`src/rtl/fp_operand_stage.sv`:
```
`default_nettype none
// ============================================================================
//  Module      : fp_operand_stage
//  Description : Operand preparation stage for a single-precision fp adder.
//                Flushes denormals to signed zero, orders the pair by
//                magnitude, computes the saturated alignment shift, the
//                effective-subtract flag and a coarse operand class, and
//                hands the prepared pair downstream over valid/ready.
//                Build option FP_OPSTAGE_SKID_EN selects a 2-entry skid
//                buffer with a registered in_ready; otherwise a single
//                output register with a combinational in_ready is used.
//  Revision    : 1.0 - initial release
// ============================================================================
module fp_operand_stage (
   input  logic        clk,
   input  logic        rst,
   input  logic        in_valid,
   output logic        in_ready,
   input  logic [31:0] in_a,
   input  logic [31:0] in_b,
   output logic        out_valid,
   input  logic        out_ready,
   output logic [31:0] out_x,
   output logic [31:0] out_y,
   output logic [4:0]  out_shift,
   output logic        out_sub,
   output logic [1:0]  out_class,
   output logic [15:0] op_count
);

   localparam logic [7:0] EXP_MAX   = 8'hFF;
   localparam logic [7:0] SHIFT_SAT = 8'd24;

   typedef struct packed {
      logic [31:0] x;
      logic [31:0] y;
      logic [4:0]  shift;
      logic        sub;
      logic [1:0]  cls;
   } prep_t;

   prep_t       prep;
   prep_t       head;
   logic [31:0] fa;
   logic [31:0] fb;
   logic        a_ge;
   logic [7:0]  ediff;
   logic        push;
   logic        pop;

   // Flush, order by magnitude and classify the incoming pair
   always_comb begin
      fa         = (in_a[30:23] == 8'h00) ? {in_a[31], 31'd0} : in_a;
      fb         = (in_b[30:23] == 8'h00) ? {in_b[31], 31'd0} : in_b;
      // Ties keep in_a as the larger operand
      a_ge       = (fa[30:0] >= fb[30:0]);
      prep.x     = a_ge ? fa : fb;
      prep.y     = a_ge ? fb : fa;
      // x has the larger magnitude, so its exponent is never below y's
      ediff      = prep.x[30:23] - prep.y[30:23];
      prep.shift = (ediff > SHIFT_SAT) ? 5'd24 : ediff[4:0];
      prep.sub   = prep.x[31] ^ prep.y[31];
      if ((in_a[30:23] == EXP_MAX) || (in_b[30:23] == EXP_MAX))
         prep.cls = 2'b10;
      else if ((fa[30:0] == fb[30:0]) && (fa[31] != fb[31]))
         prep.cls = 2'b11;
      else if ((fa[30:0] == 31'd0) || (fb[30:0] == 31'd0))
         prep.cls = 2'b01;
      else
         prep.cls = 2'b00;
   end

   assign push      = in_valid && in_ready;
   assign pop       = out_valid && out_ready;
   assign out_x     = head.x;
   assign out_y     = head.y;
   assign out_shift = head.shift;
   assign out_sub   = head.sub;
   assign out_class = head.cls;

`ifdef FP_OPSTAGE_SKID_EN
   logic [1:0] count;
   logic [1:0] count_nxt;
   logic       not_full;
   prep_t      skid;

   // Occupancy after this cycle's accept/consume
   always_comb begin
      count_nxt = count + {1'b0, push} - {1'b0, pop};
   end

   // Two-entry buffer: head drives the outputs, skid holds the overflow pair
   always_ff @(posedge clk) begin
      if (rst) begin
         count    <= 2'd0;
         not_full <= 1'b1;
         head     <= '0;
         skid     <= '0;
      end else begin
         count    <= count_nxt;
         not_full <= (count_nxt < 2'd2);
         if (pop && (count == 2'd2))
            head <= skid;
         else if (push && ((count == 2'd0) || pop))
            head <= prep;
         else if (push)
            skid <= prep;
      end
   end

   assign in_ready  = !rst && not_full;
   assign out_valid = (count != 2'd0);
`else
   logic valid_q;

   // Single output register, reloadable in the same cycle it is consumed
   always_ff @(posedge clk) begin
      if (rst) begin
         valid_q <= 1'b0;
         head    <= '0;
      end else if (push) begin
         valid_q <= 1'b1;
         head    <= prep;
      end else if (out_ready) begin
         valid_q <= 1'b0;
      end
   end

   assign in_ready  = !rst && (!valid_q || out_ready);
   assign out_valid = valid_q;
`endif

   // Count of output transfers, wrapping naturally at 16 bits
   always_ff @(posedge clk) begin
      if (rst)
         op_count <= 16'd0;
      else if (pop)
         op_count <= op_count + 16'd1;
   end

endmodule
`default_nettype wire

```
`config.mk`:
```
export PLATFORM = asap7
export DESIGN_NAME = fp_operand_stage
export DESIGN_NICKNAME = d
export VERILOG_FILES = /design/src/rtl/fp_operand_stage.sv
export SDC_FILE = /design/constraint.sdc
export NUM_CORES = 1
export LEC_CHECK = 0
export BUFFER_PORTS_ARGS = -buffer_cell BUFx4_ASAP7_75t_R
export CAP_MARGIN = 20
export CORE_ASPECT_RATIO = 1.75
export CORE_UTILIZATION = 48
export CORNER = BC
export DETAILED_ROUTE_END_ITERATION = 6
export HOLD_SLACK_MARGIN = 6.0
export PLACE_DENSITY = 0.73
export SLEW_MARGIN = 5
export SYNTH_ARGS = -nofsm -noshare
export SYNTH_HDL_FRONTEND = slang
export SYNTH_SLANG_ARGS = --single-unit
```
`constraint.sdc`:
```
# times in ps, capacitances in fF
create_clock -name clk -period 820 [get_ports clk]
set_input_delay 41 -clock clk [delete_from_list [all_inputs] [get_ports clk]]
set_output_delay 41 -clock clk [all_outputs]
set_load 1 [all_outputs]
```
`asap7_excerpts/config.mk`:
```
# Excerpt of asap7/config.mk
# A value set with ?= is a default, which the design's own settings replace.
export DONT_USE_CELLS          = *x1p*_ASAP7* *xp*_ASAP7*
export DONT_USE_CELLS          += SDF* ICG*
export MIN_ROUTING_LAYER       ?= M2
export MIN_CLK_ROUTING_LAYER   ?= M4
export MAX_ROUTING_LAYER       ?= M7
```
`asap7_excerpts/tech.lef`:
```
# Excerpt of asap7/lef/asap7_tech_1x_201209.lef
LAYER M2
  TYPE ROUTING ;
  DIRECTION HORIZONTAL ;
  WIDTH 0.018 ;
  PITCH 0.045 0.036 ;
END M2
LAYER M3
  TYPE ROUTING ;
  DIRECTION VERTICAL ;
  PITCH 0.036 ;
  WIDTH 0.018 ;
END M3
LAYER M4
  TYPE ROUTING ;
  DIRECTION HORIZONTAL ;
  PITCH 0.048 ;
  WIDTH 0.024 ;
END M4
LAYER M5
  TYPE ROUTING ;
  DIRECTION VERTICAL ;
  PITCH 0.048 ;
  WIDTH 0.024 ;
END M5
LAYER M6
  TYPE ROUTING ;
  DIRECTION HORIZONTAL ;
  PITCH 0.064 ;
  WIDTH 0.032 ;
END M6
LAYER M7
  TYPE ROUTING ;
  DIRECTION VERTICAL ;
  PITCH 0.064 ;
  WIDTH 0.032 ;
  TYPE ROUTING ;
  DIRECTION VERTICAL ;
END M7
# Excerpt of asap7/lef/asap7sc7p5t_28_R_1x_220121a.lef
SITE asap7sc7p5t
  CLASS CORE ;
  SIZE 0.054 BY 0.270 ;
END asap7sc7p5t
```
`asap7_excerpts/setRC.tcl`:
```
# Excerpt of asap7/setRC.tcl
# kohm/um and fF/um, for estimates until the routed wires are extracted.
set_layer_rc -layer M2 -resistance 4.62311E-02 -capacitance 1.84542E-01
set_layer_rc -layer M3 -resistance 3.63251E-02 -capacitance 1.53955E-01
set_layer_rc -layer M4 -resistance 2.03083E-02 -capacitance 1.89434E-01
set_layer_rc -layer M5 -resistance 1.93005E-02 -capacitance 1.71593E-01
set_layer_rc -layer M6 -resistance 1.18619E-02 -capacitance 1.76146E-01
set_layer_rc -layer M7 -resistance 1.25311E-02 -capacitance 1.47030E-01
set_wire_rc -signal -resistance 3.23151E-02 -capacitance 1.73323E-01
set_wire_rc -clock -resistance 5.13971E-02 -capacitance 1.44549E-01
```
`asap7_excerpts/cells.lib`:
```
/* Parts of the Liberty data used for synthesis and timing (excerpt, values as in the source). It
   holds, for a selection of cell families, the type with the most total area after synthesis (run
   1). It also covers part of the worst setup path after layout (run 1). Delay tables are given for
   some arcs of that path, cut to the rows and columns near its slews and loads. The other tables
   are samples, cut to their first index points. All files have the units and conditions of the
   first. Other cells, attributes and tables are omitted. */
/* asap7/lib/NLDM/asap7sc7p5t_AO_RVT_FF_nldm_211120.lib.gz */
library (asap7sc7p5t_AO_RVT_FF_nldm_211120) {
  delay_model : table_lookup;
  capacitive_load_unit (1,ff);
  leakage_power_unit : "1pW";
  time_unit : "1ps";
  voltage_unit : "1V";
  nom_temperature : 0;
  nom_voltage : 0.77;
  operating_conditions (PVT_0P77V_0C) {
    process : 1;
    temperature : 0;
    voltage : 0.77;
  }
  lu_table_template (delay_template_7x7_x1) {
    variable_1 : input_net_transition;
    variable_2 : total_output_net_capacitance;
  }
  power_lut_template (power_template_7x7_x1) {
    variable_1 : input_transition_time;
    variable_2 : total_output_net_capacitance;
  }
  cell (AO31x2_ASAP7_75t_R) {
    area : 0.23328;
    pin (Y) {
      direction : output;
      function : "(A1 * A2 * A3) + (B)";
      timing () {
        related_pin : "A2";
        timing_sense : positive_unate;
        timing_type : combinational;
        cell_rise (delay_template_7x7_x1) {
          index_1 ("20, 40");
          index_2 ("2.88, 5.76, 11.52");
          values ( \
            "21.2461, 25.6403, 33.6053", \
            "24.0438, 28.4983, 36.5846" \
          );
        }
      }
    }
    pin (A1) {
      direction : input;
      capacitance : 1.23661;
    }
    pin (A2) {
      direction : input;
      capacitance : 1.15767;
    }
    pin (A3) {
      direction : input;
      capacitance : 1.1476;
    }
    pin (B) {
      direction : input;
      capacitance : 0.995971;
    }
  }
  cell (AOI211x1_ASAP7_75t_R) {
    area : 0.17496;
    leakage_power () {
      value : 49.4074;
    }
    pin (Y) {
      direction : output;
      function : "(!A1 * !B * !C) + (!A2 * !B * !C)";
      internal_power () {
        related_pin : "C";
        when : "(!A1 * !A2 * !B)";
        rise_power (power_template_7x7_x1) {
          index_1 ("5, 10");
          index_2 ("0.72, 1.44");
          values ( \
            "0.29135, 0.29643", \
            "0.284851, 0.288301" \
          );
        }
      }
    }
    pin (A1) {
      direction : input;
      capacitance : 0.91577;
    }
    pin (A2) {
      direction : input;
      capacitance : 0.997;
    }
    pin (B) {
      direction : input;
      capacitance : 0.975073;
    }
    pin (C) {
      direction : input;
      capacitance : 1.05968;
    }
  }
}
/* asap7/lib/NLDM/asap7sc7p5t_INVBUF_RVT_FF_nldm_220122.lib.gz */
library (asap7sc7p5t_INVBUF_RVT_FF_nldm_211120) {
  cell (INVx1_ASAP7_75t_R) {
    area : 0.04374;
    leakage_power () {
      value : 32.6162;
    }
    pin (Y) {
      direction : output;
      function : "!A";
    }
    pin (A) {
      direction : input;
      capacitance : 0.683716;
    }
  }
}
/* asap7/lib/NLDM/asap7sc7p5t_OA_RVT_FF_nldm_211120.lib.gz */
library (asap7sc7p5t_OA_RVT_FF_nldm_211120) {
  lu_table_template (delay_template_7x7_x1) {
    variable_1 : input_net_transition;
    variable_2 : total_output_net_capacitance;
  }
  cell (OA211x2_ASAP7_75t_R) {
    area : 0.11664;
    leakage_power () {
      value : 109.87;
    }
    pin (Y) {
      direction : output;
      function : "(A1 * B * C) + (A2 * B * C)";
    }
    pin (A1) {
      direction : input;
      capacitance : 0.541166;
    }
    pin (A2) {
      direction : input;
      capacitance : 0.570419;
    }
    pin (B) {
      direction : input;
      capacitance : 0.437017;
    }
    pin (C) {
      direction : input;
      capacitance : 0.447261;
    }
  }
  cell (OAI21x1_ASAP7_75t_R) {
    area : 0.11664;
    pin (Y) {
      direction : output;
      function : "(!A1 * !A2) + (!B)";
      timing () {
        related_pin : "A1";
        timing_sense : negative_unate;
        timing_type : combinational;
        cell_rise (delay_template_7x7_x1) {
          index_1 ("160, 320");
          index_2 ("1.44, 2.88, 5.76");
          values ( \
            "32.2726, 40.6349, 55.1452", \
            "45.3435, 56.0742, 74.0835" \
          );
        }
      }
    }
    pin (A1) {
      direction : input;
      capacitance : 1.23921;
    }
    pin (A2) {
      direction : input;
      capacitance : 1.07892;
    }
    pin (B) {
      direction : input;
      capacitance : 1.37889;
    }
  }
}
/* asap7/lib/NLDM/asap7sc7p5t_SIMPLE_RVT_FF_nldm_211120.lib.gz */
library (asap7sc7p5t_SIMPLE_RVT_FF_nldm_250407) {
  lu_table_template (delay_template_7x7) {
    variable_1 : input_net_transition;
    variable_2 : total_output_net_capacitance;
  }
  cell (AND5x1_ASAP7_75t_R) {
    area : 0.11664;
    pin (Y) {
      direction : output;
      function : "(A * B * C * D * E)";
      timing () {
        related_pin : "B";
        timing_sense : positive_unate;
        timing_type : combinational;
        cell_rise (delay_template_7x7) {
          index_1 ("5, 10, 20");
          index_2 ("5.76, 11.52");
          values ( \
            "40.5019, 56.44", \
            "41.4794, 57.4004", \
            "43.4719, 59.4063" \
          );
        }
      }
    }
    pin (A) {
      direction : input;
      capacitance : 0.565781;
    }
    pin (B) {
      direction : input;
      capacitance : 0.521039;
    }
    pin (C) {
      direction : input;
      capacitance : 0.519626;
    }
    pin (D) {
      direction : input;
      capacitance : 0.519304;
    }
    pin (E) {
      direction : input;
      capacitance : 0.560405;
    }
  }
  cell (OR4x1_ASAP7_75t_R) {
    area : 0.10206;
    pin (Y) {
      direction : output;
      function : "(A) + (B) + (C) + (D)";
      timing () {
        related_pin : "D";
        timing_sense : positive_unate;
        timing_type : combinational;
        cell_fall (delay_template_7x7) {
          index_1 ("20, 40");
          index_2 ("11.52, 23.04, 46.08");
          values ( \
            "57.4055, 84.3501, 137.654", \
            "59.9948, 86.9274, 140.229" \
          );
        }
      }
    }
    pin (A) {
      direction : input;
      capacitance : 0.65693;
    }
    pin (B) {
      direction : input;
      capacitance : 0.613645;
    }
    pin (C) {
      direction : input;
      capacitance : 0.612334;
    }
    pin (D) {
      direction : input;
      capacitance : 0.630443;
    }
  }
}
/* asap7/lib/NLDM/asap7sc7p5t_SEQ_RVT_FF_nldm_220123.lib */
library (asap7sc7p5t_SEQ_RVT_FF_nldm_220123) {
  power_lut_template (passive_power_template_7x1) {
    variable_1 : input_transition_time;
  }
  cell (DFFHQNx1_ASAP7_75t_R) {
    area : 0.2916;
    leakage_power () {
      value : 150.698;
    }
    pin (QN) {
      direction : output;
      function : "IQN";
    }
    pin (CLK) {
      direction : input;
      capacitance : 0.52201;
      internal_power () {
        when : "(!D * !QN)";
        fall_power (passive_power_template_7x1) {
          index_1 ("5, 10");
          values ( \
            "0.729938, 0.724046" \
          );
        }
      }
    }
    pin (D) {
      direction : input;
      capacitance : 0.62135;
    }
    ff (IQN,IQNN) {
      clocked_on : "CLK";
      next_state : "!D";
    }
  }
}
```
# The excerpt's cells in the synthesized netlist (run 1)
# cell count area_um2
set synth_cell_usage {}
lappend synth_cell_usage {DFFHQNx1 89 25.952}
lappend synth_cell_usage {AOI211x1 30 5.249}
lappend synth_cell_usage {INVx1 118 5.161}
lappend synth_cell_usage {OA211x2 43 5.016}
lappend synth_cell_usage {OAI21x1 35 4.082}
lappend synth_cell_usage {OR4x1 6 0.612}
lappend synth_cell_usage {AO31x2 2 0.467}
lappend synth_cell_usage {AND5x1 2 0.233}
lappend synth_cell_usage {{types not in the excerpt (31)} 438 44.411}
lappend synth_cell_usage {{all cells} 763 91.183}

# Cell delays on the worst setup path of the routed design (run 1)
# Extracted parasitics: loads include the wires, and delays are computed at the effective capacitance, not at the whole load.
dict set report layout_path_start {
  path_kind {input to register}
  input_arrival_ps 41.0
}
# cell arc edges input_wire_delay_ps input_slew_ps load_fF arc_delay_ps t_out_ps
set layout_path_arcs {}
lappend layout_path_arcs {BUFx4 A->Y fall->fall 0.0 0.1 11.68 22.7 63.7}
lappend layout_path_arcs {OR4x1 D->Y fall->fall 2.1 22.9 33.70 100.8 166.7}
lappend layout_path_arcs {OAI21x1 A1->Y fall->rise 17.0 193.9 3.71 48.3 231.9}
lappend layout_path_arcs {OR2x2 B->Y rise->rise 0.1 59.4 1.24 23.8 255.8}
lappend layout_path_arcs {AND5x1 B->Y rise->rise 0.1 8.7 2.22 31.4 287.2}
lappend layout_path_arcs {AND4x1 A->Y rise->rise 0.2 20.7 3.04 30.8 318.3}
lappend layout_path_arcs {AO31x2 A2->Y rise->rise 0.5 24.5 3.63 22.9 341.7}
lappend layout_path_arcs {NOR3x1 A->Y rise->fall 0.3 16.6 29.86 73.4 415.5}
lappend layout_path_arcs {OAI21x1 A1->Y fall->rise 6.5 171.3 2.24 37.9 459.9}
lappend layout_path_arcs {OA21x2 A2->Y rise->rise 0.1 45.1 1.33 23.5 483.5}
lappend layout_path_arcs {OA31x2 A3->Y rise->rise 0.1 9.1 0.80 18.2 501.8}
lappend layout_path_arcs {OR4x1 B->Y rise->rise 0.1 7.8 2.83 17.0 518.9}
lappend layout_path_arcs {XOR2x2 B->Y rise->rise 0.6 20.1 2.01 29.3 548.7}
lappend layout_path_arcs {AO32x1 A1->Y rise->rise 0.2 10.9 0.74 18.1 567.1}
dict set report layout_path_end {
  arrival_ps 567.1
  t_required_ps 862.6
  path_slack_ps 295.5
}

==> results of run 1 <==
power breakdown:
group / leakage [nW] / switching, W / total [W] / internal (W)
registers: 14.5 / 0.00000513 / 0.000182 / 0.000177
clock network: 1.63 / 0.0000649 / 0.000115 / 0.0000505
logic: 50.3 / 0.0000727 / 0.000152 / 0.0000788
area by class of cell:
cell class	instances	area share, %
Multi-Input combinational cell	496	50.7
Sequential cell	89	23.8
Timing Repair Buffer	160	15.0
Inverter	118	4.74
Tap cell	134	3.59
Clock buffer	11	1.35
Clock inverter	5	0.844
registers in the layout, indices dropped and copies added, names as in the netlist:
| register | cells |
|---|---|
| out_shift | 5 |
| out_class | 2 |
| out_sub | 1 |
| out_x | 32 |
| op_count | 16 |
| out_y | 32 |
| out_valid | 1 |
worst max path at each step:
| stage | from | endpoint | slack (ps) | cells after the start |
|---|---|---|---|---|
| floorplan | in_b[27] | out_shift[0] | 419 | 16 |
| global placement | in_b[26] | out_shift[1] | 246 | 14 |
| detailed placement | in_b[26] | out_shift[2] | 244 | 14 |
| CTS | in_b[26] | out_shift[2] | 302 | 14 |
| global route | in_b[26] | out_shift[2] | 281 | 14 |
| finish | in_b[26] | out_shift[2] | 295 | 14 |
Yosys cell counts, types with 12 or more instances:
cell type and n:
AND2x2 40, AND3x1 33, AND4x1 12, AO21x1 47, AO32x1 32, AOI211x1 30
BUFx2 46, DFFHQNx1 89, INVx1 118, NAND2x1 44, NOR2x1 19, OA211x2 43
OA21x2 33, OAI21x1 35, OR2x2 19, OR3x1 26, XNOR2x2 19
cell families after synthesis:
kind of cell / count (synthesis)
xor gates and xnor gates: 25
adders and majority gates: 7
DFF: 89
AOI/OAI and AO/OA: 258
and+or+nand+nor: 206
buffers and inverters: 178
critical path, cell delays in order:
cell and delay (ps):
BUFx4 23, OR4x1 101, OAI21x1 48, OR2x2 24
AND5x1 31, AND4x1 31, AO31x2 23, NOR3x1 73
OAI21x1 38, OA21x2 23, OA31x2 18, OR4x1 17
XOR2x2 29, AO32x1 18
routing by layer:
| metal | vias up | GRT usage [%] | wire, um |
|---|---|---|---|
| M7 | - | 0 | 0 |
| M6 | 0 | 0 | 0 |
| M5 | 0 | 3.98 | 121 |
| M4 | 124 | 2.84 | 177 |
| M3 | 426 | 25.5 | 1270 |
| M2 | 3881 | 20.8 | 717 |
| M1 | 2891 | - | - |
metrics by stage:
| step | std cells | power [W] |
|---|---|---|
| floorplan | 763 | 0.000297 |
| global placement | 997 | 0.000340 |
| detailed placement | 997 | 0.000340 |
| CTS | 1013 | 0.000450 |
| global route | 1013 | 0.000461 |
| finish | 1013 | 0.000449 |
==> metrics.sh, run 1 <==
MIN_DELAY_WORST_ENDPOINT='out_valid'
HOLD_VIOL_FINAL=0
SYNTH-ADDER-AREA-SHARE_PCT=1.01
CTS-HTREE-LEVELS=3
ASYNC_FLOP_SHARE_PCT=0
YOSYS.AREA_SHARE.SIMPLE_PCT=20.4
DETAIL-ROUTE-ANTENNA-NETS=0
VIAS=7322
ROUTED_LEN_INST_UM=2.25
CTS-BUFFERS-INSERTED=9
FRACTION_OF_FINAL_LAYOUT_CELLS_SIZED_BEYOND_DRIVE_STRENGTH_1_PCT=40.8
CLOCK_TREE.BUFFER_DEPTH=2
TOTAL_CONGESTION_OVERFLOW=0
POST-ROUTE-DRC-COUNT=0
MULTI_INPUT_COMBINATIONAL_CELL_AREA_UM2=55.2
GRT.TOTAL_USAGE_PCT=11.1
PORT-BUFFER-COUNT=157
FINAL-SETUP-VIOL-COUNT=0
MIN-DELAY-START='out_ready'
DP_WORST_SETUP_SLACK_PS=244
POSTLAYOUTSETUPSLACKWORST_PS=295
RUN_STATUS='finished, final reports clean'
LAYOUT_AREA_OVERHEAD_PCT=19.4
AREA_OF_THE_DIE_UM2=251
FF2FF_PATH_DEPTH=11
DIODES=0
GP_ROUTABILITY_CONGESTION=0.576
CTS_TREE='done'
CLASSIFICATION_OF_THE_WORST_SETUP_PATH='input port to flop'
POST_SYNTHESIS_COMPOUND_GATE_AREA_FRACTION_PCT=34.7
MAXSLEWVIOLCOUNT=0
POSTCTSSETUPREPAIRBUFS=0
CRITICAL_PATH_PEAK_FANOUT=36
START_KIND='input port'
CLK_PIN_SLEW_WORST_PATHS_PS=23
TIMING.RR.START='out_valid'
RSZ0062_AT_GRT='false'
WORST_SLEW_PIN_SLEW_PS=225
SYNTH_LARGEST_AREA_CELL='DFFHQNx1'
FIN_WORST_SKEW_PS=3.51
CAP_VIOL_MAX_COUNT=0
MIN-DELAY-PATH-CLASS='input port to flop'
DRT-TOTAL-WL_MM=2.28
FLOORPLAN.INITIALDENSITY_PCT=48.6
GRT_MAX_DEGREE=66
INITIALDRTVIOLATIONCOUNT=164
POWER-PER-CELL-AREA_mW_PER_MM2=4130
FINAL_CORE_UTILIZATION_PCT=58.1
POSTSYNTHREGISTERBITS=89
SYN_AREA_PER_CELL_UM2=0.120
SYNTH_CELL_TYPE_COUNT=39
DOMINANT_COMBINATIONAL_CELL_FAMILY_BY_AREA_AFTER_SYNTHESIS='compound AO/OA/AOI/OAI gates'
FINAL.SETUP.TNS_PS=0
HOLD_PATH_STAGES=3
NON_FILLER_CELL_AREA_FINAL_UM2=109
FP-ROW-COUNT=67
PLACED_AREA_UM2=106
ROUTED_VIA_DENSITY=7.23
DRT_PRE_ANTENNA_ITERS=4
GRT_FIRST_PASS_WIRELENGTH_MM=3.49
WORST_SKEW_PAIR.LATE_LATENCY_PS=50
LEADING_CELL_TYPE_IN_THE_LAYOUT_FILL_AND_TAPS_EXCLUDED='BUFx4'
R2R-END='op_count[15]'
FINALWORSTPATHREQUIREDPERIOD_PS=525
FIN_WORST_HOLD_SLACK_PS=16.8
OVERALL_DIE_WIDTH_UM=12.4
FILL_CELLS=1074
SYNTHTOPCELLSBYAREA='DFFHQNx1, AOI211x1, INVx1'
CTS_HOLD_BUF=0
NETLIST_INSTANCES=763
CTS.SINKS=89
DIE-HEIGHT_UM=20.2
ROOT_BUFFER='BUFx4'
FINAL_CELL_MIX='BUFx4, INVx1, DFFHQNx1, AO21x1, NAND2x1'
SYNTH_SEQUENTIAL_AREA_RATIO_PCT=28.5
POST_CTS_RESIZED=0
VDD.IR_DROP.WORST_uV=1790
TIMING.FMAX_MHz=1910
GRT_PASS1_VIAS=6834
POST_SYNTH_INSTANCE_AREA_UM2=91.2
SETUP.REG_TO_REG.WORST_SLACK_PS=474
NNETSFINAL=942
PLACEABLECOREAREA_UM2=188
NATURE_OF_THE_CRITICAL_PATH_ENDPOINT='flop'
REGISTER_AREA_UM2=26.0
DETAILED_PLACE_HPWL_MM=1.77
YOSYS.AREA.TOP_TYPE_SHARE_PCT=28.5
SYN_WARNINGS=1
MAX_SLEW_MARGIN_PCT=29.7
LEAKAGE_nW=66.4
ARRIVAL_PS=567
DOMINANTREGCELLSYNTH='DFFHQNx1'
SYNTH_FP_NETS=831
WORST-ENDPOINT-REQUIRED_PS=863
DESIGN.PORTCOUNT=158
PERIOD_SHARE_PCT=64.0
SYNTH_XOR_AREA_SHARE_PCT=4.40
Note: power is estimated with default switching activity, not from simulation.
==> run 2, diff against run 1 <==
--- a/config.mk
+++ b/config.mk
@@ -5,6 +5,7 @@
 export SDC_FILE = /design/constraint.sdc
 export NUM_CORES = 1
 export LEC_CHECK = 0
+export ABC_AREA = 1
 export BUFFER_PORTS_ARGS = -buffer_cell BUFx4_ASAP7_75t_R
 export CAP_MARGIN = 20
 export CORE_ASPECT_RATIO = 1.75
@@ -12,7 +13,7 @@
 export CORNER = BC
 export DETAILED_ROUTE_END_ITERATION = 6
 export HOLD_SLACK_MARGIN = 6.0
-export PLACE_DENSITY = 0.73
+export PLACE_DENSITY = 0.72
 export SLEW_MARGIN = 5
 export SYNTH_ARGS = -nofsm -noshare
 export SYNTH_HDL_FRONTEND = slang
==> constraint.sdc (replaced) <==
# times in ps, capacitances in fF
create_clock -name clk -period 497 [get_ports clk]
set_input_delay 24.85 -clock clk [delete_from_list [all_inputs] [get_ports clk]]
set_output_delay 24.85 -clock clk [all_outputs]
set_load 1 [all_outputs]
==> metrics.sh, run 2 <==
POSTSYNTHREGISTERBITS=89  # unchanged
DRT_PRE_ANTENNA_ITERS=4  # unchanged
MAX_SLEW_MARGIN_PCT=50.8  # was 29.7%
RSZ0062_AT_GRT='false'  # unchanged
SYN_AREA_PER_CELL_UM2=0.111  # was 0.120 um^2
TIMING.FMAX_MHz=2330
PLACED_AREA_UM2=117  # was 106 um^2
CLASSIFICATION_OF_THE_WORST_SETUP_PATH='input port to flop'  # unchanged
FIN_WORST_HOLD_SLACK_PS=9.67  # was 16.8 ps
POWER.SHARE.SWITCHING_PCT=34.0  # was 31.8%
PLACE.DETAILED.INSTANCES=1158  # was 997
CTS.SINKS=89  # unchanged
CAP_VIOL_MAX_COUNT=0  # unchanged
GRT.TOTAL_USAGE_PCT=11.0  # was 11.1%
FINAL.SETUP.TNS_PS=0  # unchanged
POSTLAYOUTSETUPSLACKWORST_PS=67.0  # was 295 ps
FINAL-SETUP-VIOL-COUNT=0  # unchanged
CRITICAL_PATH_PEAK_FANOUT=50  # was 36
FRACTION_OF_FINAL_LAYOUT_CELLS_SIZED_BEYOND_DRIVE_STRENGTH_1_PCT=28.3  # was 40.8%
PERIOD_SHARE_PCT=86.5
CLOCK_TREE.BUFFER_DEPTH=2  # unchanged
CTS-HTREE-LEVELS=3  # unchanged
ROUTED_LEN_INST_UM=2.07  # was 2.25 um
LEADING_CELL_TYPE_IN_THE_LAYOUT_FILL_AND_TAPS_EXCLUDED='BUFx4'  # unchanged
POWER.CLOCK.FRACTION_PCT=25.3  # was 25.7%
RUN_STATUS='finished, final reports clean'  # unchanged
GRT_MAX_DEGREE=51  # was 66
POST_LAYOUT_NONFILLER_INSTANCES=1192  # was 1,013
FLOORPLAN.INITIALDENSITY_PCT=49.0  # was 48.6%
SYN_WARNINGS=1  # unchanged
NETSWITCHINGPOWER_W=0.000273  # was 0.000143 W
DESIGN.PORTCOUNT=158  # unchanged
POWER-PER-CELL-AREA_mW_PER_MM2=6660  # was 4130 mW/mm^2
MAXSLEWVIOLCOUNT=0  # unchanged
NATURE_OF_THE_CRITICAL_PATH_ENDPOINT='flop'  # unchanged
SHARE_SEQ_OF_TOTAL_POWER_PCT=37.5  # was 40.6%
CLK_PIN_SLEW_WORST_PATHS_PS=19  # was 23 ps
LEAKAGE_nW=72.2  # was 66.4 nW
GRT_FIRST_PASS_WIRELENGTH_MM=3.81  # was 3.49 mm
VIAS=8056  # was 7,322
DOMINANTREGCELLSYNTH='DFFHQNx1'  # unchanged
DIODES=0  # unchanged
START_KIND='input port'  # unchanged
SYNTH_CELL_TYPE_COUNT=34  # was 39
WORST_SKEW_PAIR.LATE_LATENCY_PS=51  # was 50 ps
DIE-HEIGHT_UM=21.2  # was 20.2 um
FINALWORSTPATHREQUIREDPERIOD_PS=430
SYNTH_MOST_COMMON_CELL='INVx1'  # unchanged
WORST_SLEW_PIN_SLEW_PS=158  # was 225 ps
CTS_HOLD_BUF=18  # was 0
HOLD_VIOL_FINAL=0  # unchanged
ROOT_BUFFER='BUFx4'  # unchanged
YS_TOP_CELLS_BY_COUNT='INVx1, AO21x1, DFFHQNx1, NOR2x1, NAND2x1'  # was INVx1, DFFHQNx1, AO21x1, BUFx2, NAND2x1
WORST-ENDPOINT-REQUIRED_PS=532  # was 863 ps
DRT-TOTAL-WL_MM=2.46  # was 2.28 mm
DETAILED_PLACE_HPWL_MM=2.00  # was 1.77 mm
GRT_PASS1_VIAS=7559  # was 6,834
COMBINATIONALPOWERSHARE_PCT=37.1  # was 33.7%
FIN_WORST_SKEW_PS=4.76  # was 3.51 ps
TIMING.RR.START='out_valid'  # unchanged
POST-ROUTE-DRC-COUNT=0  # unchanged
GP_ROUTABILITY_CONGESTION=0.577  # was 0.576
NETLIST_INSTANCES=911  # was 763
SYNTH_SEQUENTIAL_AREA_RATIO_PCT=25.6  # was 28.5%
DP_WORST_SETUP_SLACK_PS=28.2  # was 244 ps
POSTCTSSETUPREPAIRBUFS=0  # unchanged
POST_SYNTH_INSTANCE_AREA_UM2=101  # was 91.2 um^2
FP-ROW-COUNT=70  # was 67
CTS_TREE='done'  # unchanged
ROUTED_VIA_DENSITY=6.76  # was 7.23
YOSYS.AREA.TOP_TYPE_SHARE_PCT=25.6  # was 28.5%
VDD.IR_DROP.WORST_uV=3840  # was 1790 uV
INITIALDRTVIOLATIONCOUNT=118  # was 164
NON_FILLER_CELL_AREA_FINAL_UM2=120  # was 109 um^2
OVERALL_DIE_WIDTH_UM=13.0  # was 12.4 um
P_INT_W=0.000529  # was 0.000306 W
AREA_OF_THE_DIE_UM2=276  # was 251 um^2
PLACEABLECOREAREA_UM2=207  # was 188 um^2
DETAIL-ROUTE-ANTENNA-NETS=0  # unchanged
ARRIVAL_PS=465  # was 567 ps
CTS-BUFFERS-INSERTED=9  # unchanged
MIN-DELAY-PATH-CLASS='input port to flop'  # unchanged
ASYNC_FLOP_SHARE_PCT=0  # unchanged
LAYOUT_AREA_OVERHEAD_PCT=18.7  # was 19.4%
SYNTH_LARGEST_AREA_CELL='DFFHQNx1'  # unchanged
PORT-BUFFER-COUNT=157  # unchanged
TIMING.CRITICAL_PATH.FROM='in_a[24]'  # was in_b[26]
SYNTH_FP_NETS=979  # was 831
FINAL_CELL_MIX='BUFx4, INVx1, AO21x1, DFFHQNx1, NOR2x1'  # was BUFx4, INVx1, DFFHQNx1, AO21x1, NAND2x1
NNETSFINAL=1116  # was 942
TOTAL_CONGESTION_OVERFLOW=0  # unchanged
POST_CTS_RESIZED=0  # unchanged
MIN-DELAY-START='in_a[8]'  # was out_ready
SYNTHTOPCELLSBYAREA='DFFHQNx1, AO21x1, AOI21x1'  # was DFFHQNx1, AOI211x1, INVx1
-- run 2: changes by cell type after synthesis, moves of 24 or more --
cell,previous run,this run
AOI211x1,30,0
NAND2x1,44,77
OA211x2,43,3
OR3x1,26,2
NOR2x1,19,80
AO21x1,47,142
OAI21x1,35,74
AND2x2,40,12
AOI21x1,1,76
INVx1,118,156
-- run 2: layout make-up --
class                           count  area, um^2
Timing Repair Buffer              185        18.3
Clock inverter                      2       0.190
Inverter                          163        7.28
Multi-Input combinational cell    600        62.7
Sequential cell                    89        26.0
Tap cell                          140        4.08
Fill cell                        1275        86.7
Clock buffer                       13        1.94
-- run 2: kinds of logic (layout without fill, tap and decap cells) --
group,after synthesis,after routing,share of synthesized area (%)
AO/OA/AOI/OAI,346,346,35.4
XOR/XNOR,22,22,3.49
adder cells (fa/ha/maj),2,2,0.259
buffers and inverters,222,363,12.6
flip-flops,89,89,25.6
AND/OR/NAND/NOR,230,230,22.7
-- run 2: through the flow --
step                      util [%]  power [W]
after floorplan                  -   0.000538
after global placement        56.4   0.000605
after detailed placement      56.4   0.000606
after CTS                     58.1   0.000804
after global routing          58.1   0.000825
final                         58.1   0.000802
-- run 2: layer usage --
metal | track usage, % | up-vias | wire [um]
M1 | - | 3218 | -
M2 | 20.5 | 4355 | 776
M3 | 25.5 | 371 | 1400
M4 | 2.81 | 112 | 172
M5 | 3.78 | 0 | 111
M6 | 0 | 0 | 0
M7 | 0 | - | 0
-- run 2: path summary, 6_finish.rpt --
path	slack [ps]	depth (start not counted)	end
min	10	4	out_x[8]
max reg2reg	186	12	op_count[15]
min reg2reg	43	2	out_x[24]
max	67	17	out_x[7]
-- run 2: power by group through the flow --
stage / Combinational (W) / Sequential [W] / Clock (W)
2_1_floorplan: 0.000227 / 0.000311 / 0
3_3_place_gp: 0.000293 / 0.000312 / 0
3_5_place_dp: 0.000294 / 0.000312 / 0
4_1_cts: 0.000298 / 0.000301 / 0.000205
5_1_grt: 0.000310 / 0.000302 / 0.000213
6_report: 0.000298 / 0.000301 / 0.000203
-- run 2: critical path, stage by stage --
cell     delay (ps)
BUFx4            21
NOR2x2           13
NAND2x2          45
NOR2x2           27
INVx1            27
AND3x1           23
AOI21x1           9
OAI21x1           9
OAI21x1          11
NAND2x2          31
NOR2x2           40
BUFx3            48
INVx1            17
BUFx3            45
OAI21x1          13
AO21x1           20
AOI21x1           9
==> run 3, diff against run 2 <==
--- a/config.mk
+++ b/config.mk
@@ -9,11 +9,10 @@
 export BUFFER_PORTS_ARGS = -buffer_cell BUFx4_ASAP7_75t_R
 export CAP_MARGIN = 20
 export CORE_ASPECT_RATIO = 1.75
-export CORE_UTILIZATION = 48
+export CORE_UTILIZATION = 40
 export CORNER = BC
 export DETAILED_ROUTE_END_ITERATION = 6
 export HOLD_SLACK_MARGIN = 6.0
-export PLACE_DENSITY = 0.72
 export SLEW_MARGIN = 5
 export SYNTH_ARGS = -nofsm -noshare
 export SYNTH_HDL_FRONTEND = slang
==> metrics.sh, run 3 (synthesis gave the netlist of run 2 again) <==
GRT_MAX_DEGREE=48  # was 51
FP-ROW-COUNT=77  # was 70
MIN-DELAY-PATH-CLASS='input port to flop'  # unchanged
DRT_PRE_ANTENNA_ITERS=3  # was 4
GP_ROUTABILITY_CONGESTION=0.554  # was 0.577
FLOORPLAN.INITIALDENSITY_PCT=40.7  # was 49.0%
CLK_PIN_SLEW_WORST_PATHS_PS=21  # was 19 ps
PLACEABLECOREAREA_UM2=249  # was 207 um^2
SETUP.REG_TO_REG.WORST_SLACK_PS=168  # was 186 ps
CTS-BUFFERS-INSERTED=9  # unchanged
AREA_OF_THE_DIE_UM2=324  # was 276 um^2
GRT.TOTAL_USAGE_PCT=10.0  # was 11.0%
RUN_STATUS='finished, final reports clean'  # unchanged
P_TOTAL_W=0.000843  # was 0.000802 W
MIN-DELAY-START='in_b[18]'  # was in_a[8]
DIODES=0  # unchanged
FF2FF_PATH_DEPTH=8  # was 12
DP_WORST_SETUP_SLACK_PS=43.5  # was 28.2 ps
CLOCK_TREE.BUFFER_DEPTH=2  # unchanged
LEAKAGE_nW=73.7  # was 72.2 nW
M3_LENGTH_MM=1.45  # was 1.40 mm
ROOT_BUFFER='BUFx4'  # unchanged
POST-ROUTE-DRC-COUNT=0  # unchanged
DIE-HEIGHT_UM=23.1  # was 21.2 um
ROUTED_LEN_INST_UM=2.13  # was 2.07 um
HOLD_PATH_STAGES=4  # unchanged
LEADING_CELL_TYPE_IN_THE_LAYOUT_FILL_AND_TAPS_EXCLUDED='BUFx4'  # unchanged
WORST_SLEW_PIN_SLEW_PS=153  # was 158 ps
POWER.CLOCK.FRACTION_PCT=28.5  # was 25.3%
DETAILROUTE.WIRELENGTH.M4_UM=158  # was 172 um
PLACED_AREA_UM2=118  # was 117 um^2
VIAS=7961  # was 8,056
P_INT_W=0.000558  # was 0.000529 W
ARRIVAL_PS=448  # was 465 ps
FILL_CELLS=1465  # was 1,275
LAYOUT_AREA_OVERHEAD_PCT=21.5  # was 18.7%
RSZ0062_AT_GRT='false'  # unchanged
FINAL_CELL_MIX='BUFx4, INVx1, AO21x1, DFFHQNx1, NOR2x1'  # unchanged
FINALWORSTPATHREQUIREDPERIOD_PS=408  # was 430 ps
CAP_VIOL_MAX_COUNT=0  # unchanged
FINAL.SETUP.TNS_PS=0  # unchanged
POWER.SHARE.SWITCHING_PCT=33.8  # was 34.0%
FIN_WORST_SKEW_PS=3.70  # was 4.76 ps
CTS_TREE='done'  # unchanged
MIN_DELAY_WORST_ENDPOINT='out_y[18]'  # was out_x[8]
FRACTION_OF_FINAL_LAYOUT_CELLS_SIZED_BEYOND_DRIVE_STRENGTH_1_PCT=29.8  # was 28.3%
GRT_FIRST_PASS_WIRELENGTH_MM=4.04  # was 3.81 mm
PORT-BUFFER-COUNT=157  # unchanged
START_KIND='input port'  # unchanged
TIMING.RR.START='out_valid'  # unchanged
POSTCTSSETUPREPAIRBUFS=0  # unchanged
R2R-END='out_y[13]'  # was op_count[15]
CRITICAL_PATH_PEAK_FANOUT=47  # was 50
GRT_PASS1_VIAS=7720  # was 7,559
COMBINATIONALPOWERSHARE_PCT=35.8  # was 37.1%
NATURE_OF_THE_CRITICAL_PATH_ENDPOINT='flop'  # unchanged
ROUTE.LAYER.M2.WL_UM=901  # was 776 um
MULTI_INPUT_COMBINATIONAL_CELL_AREA_UM2=62.7  # unchanged
TIMING.FMAX_MHz=2450  # was 2330 MHz
FINAL_CORE_UTILIZATION_PCT=49.5  # was 58.1%
ROUTED_VIA_DENSITY=6.48  # was 6.76
FINAL-SETUP-VIOL-COUNT=0  # unchanged
VDD.IR_DROP.WORST_uV=2050  # was 3840 uV
NETSWITCHINGPOWER_W=0.000285  # was 0.000273 W
OVERALL_DIE_WIDTH_UM=14.0  # was 13.0 um
MAX_SLEW_MARGIN_PCT=52.1  # was 50.8%
DETAIL-ROUTE-ANTENNA-NETS=0  # unchanged
DETAILED_PLACE_HPWL_MM=2.05  # was 2.00 mm
DRT-TOTAL-WL_MM=2.62  # was 2.46 mm
DESIGN.PORTCOUNT=158  # unchanged
NON_FILLER_CELL_AREA_FINAL_UM2=123  # was 120 um^2
TOTAL_CONGESTION_OVERFLOW=0  # unchanged
CLASSIFICATION_OF_THE_WORST_SETUP_PATH='input port to flop'  # unchanged
POWER-PER-CELL-AREA_mW_PER_MM2=6830  # was 6660 mW/mm^2
REGISTER_AREA_UM2=26.0  # unchanged
POSTLAYOUTSETUPSLACKWORST_PS=88.8  # was 67.0 ps
CTS.SINKS=89  # unchanged
WORST_SKEW_PAIR.LATE_LATENCY_PS=52  # was 51 ps
INITIALDRTVIOLATIONCOUNT=143  # was 118
NNETSFINAL=1138  # was 1,116
PERIOD_SHARE_PCT=82.1  # was 86.5%
HOLD_VIOL_FINAL=0  # unchanged
CTS-HTREE-LEVELS=3  # unchanged
SHARE_SEQ_OF_TOTAL_POWER_PCT=35.7  # was 37.5%
WORST-ENDPOINT-REQUIRED_PS=537  # was 532 ps
MAXSLEWVIOLCOUNT=0  # unchanged
==> run 3: layer usage <==
layer,GRT usage [%],part of all wire [%],up-vias
M7,0,0,-
M4,2.51,6.0,95
M6,0,0,0
M2,19.6,34,4262
M5,3.35,4.0,0
M3,22.9,55,342
M1,-,-,3262
==> run 3: through the flow <==
| stage | hold slack (ps) | std cells |
|---|---|---|
| after floorplan | 37.2 | 911 |
| after global placement | 42.5 | 1175 |
| after detailed placement | 42.9 | 1175 |
| after CTS | 6.04 | 1227 |
| after global routing | 6.12 | 1228 |
| final | 9.22 | 1228 |
==> run 3: power groups by stage <==
| stage | logic (W) | clock network [W] | registers [W] |
|---|---|---|---|
| 6_report | 0.000302 | 0.000240 | 0.000301 |
| 5_1_grt | 0.000316 | 0.000254 | 0.000302 |
| 4_1_cts | 0.000304 | 0.000244 | 0.000301 |
| 3_5_place_dp | 0.000297 | 0 | 0.000312 |
| 3_3_place_gp | 0.000296 | 0 | 0.000312 |
| 2_1_floorplan | 0.000227 | 0 | 0.000311 |
==> run 3: layout make-up <==
cell class / count / area share, %
multi-input cells: 600 / 50.8
repair buffers: 207 / 16.1
inverters: 163 / 5.90
clock buffers: 12 / 1.81
clock inverters: 3 / 0.638
well taps: 154 / 3.64
flip-flops and latches: 89 / 21.0
==> run 3: worst max-delay path, cell delays in order <==
cell and delay [ps]:
BUFx2 11, BUFx4 22, NOR2x2 11, NAND2x2 26
BUFx3 34, OAI21x1 28, XOR2x2 33, NOR2x1 12
AOI21x1 12, OAI21x1 10, NAND2x1 10, AOI21x1 13
NOR2x2 34, BUFx6f 31, INVx1 12, BUFx3 39
AO21x1 30, AOI21x1 9
==> run 3: repair_timing <==
item                      CTS  global route
hold buffers               37             1
gates resized for setup     0             0
hold endpoints to repair   43             1
==> run 3: how the worst max path moves through the flow <==
stage / start / endpoint / slack, ps / cells after the start
2_1_floorplan: in_a[23] / out_shift[3] / 113 / 24
3_3_place_gp: in_a[24] / out_shift[4] / 42 / 22
3_5_place_dp: in_a[24] / out_shift[4] / 44 / 22
4_1_cts: in_b[28] / out_shift[4] / 99 / 24
5_1_grt: in_b[28] / out_x[2] / 75 / 18
6_report: in_b[28] / out_x[2] / 89 / 18
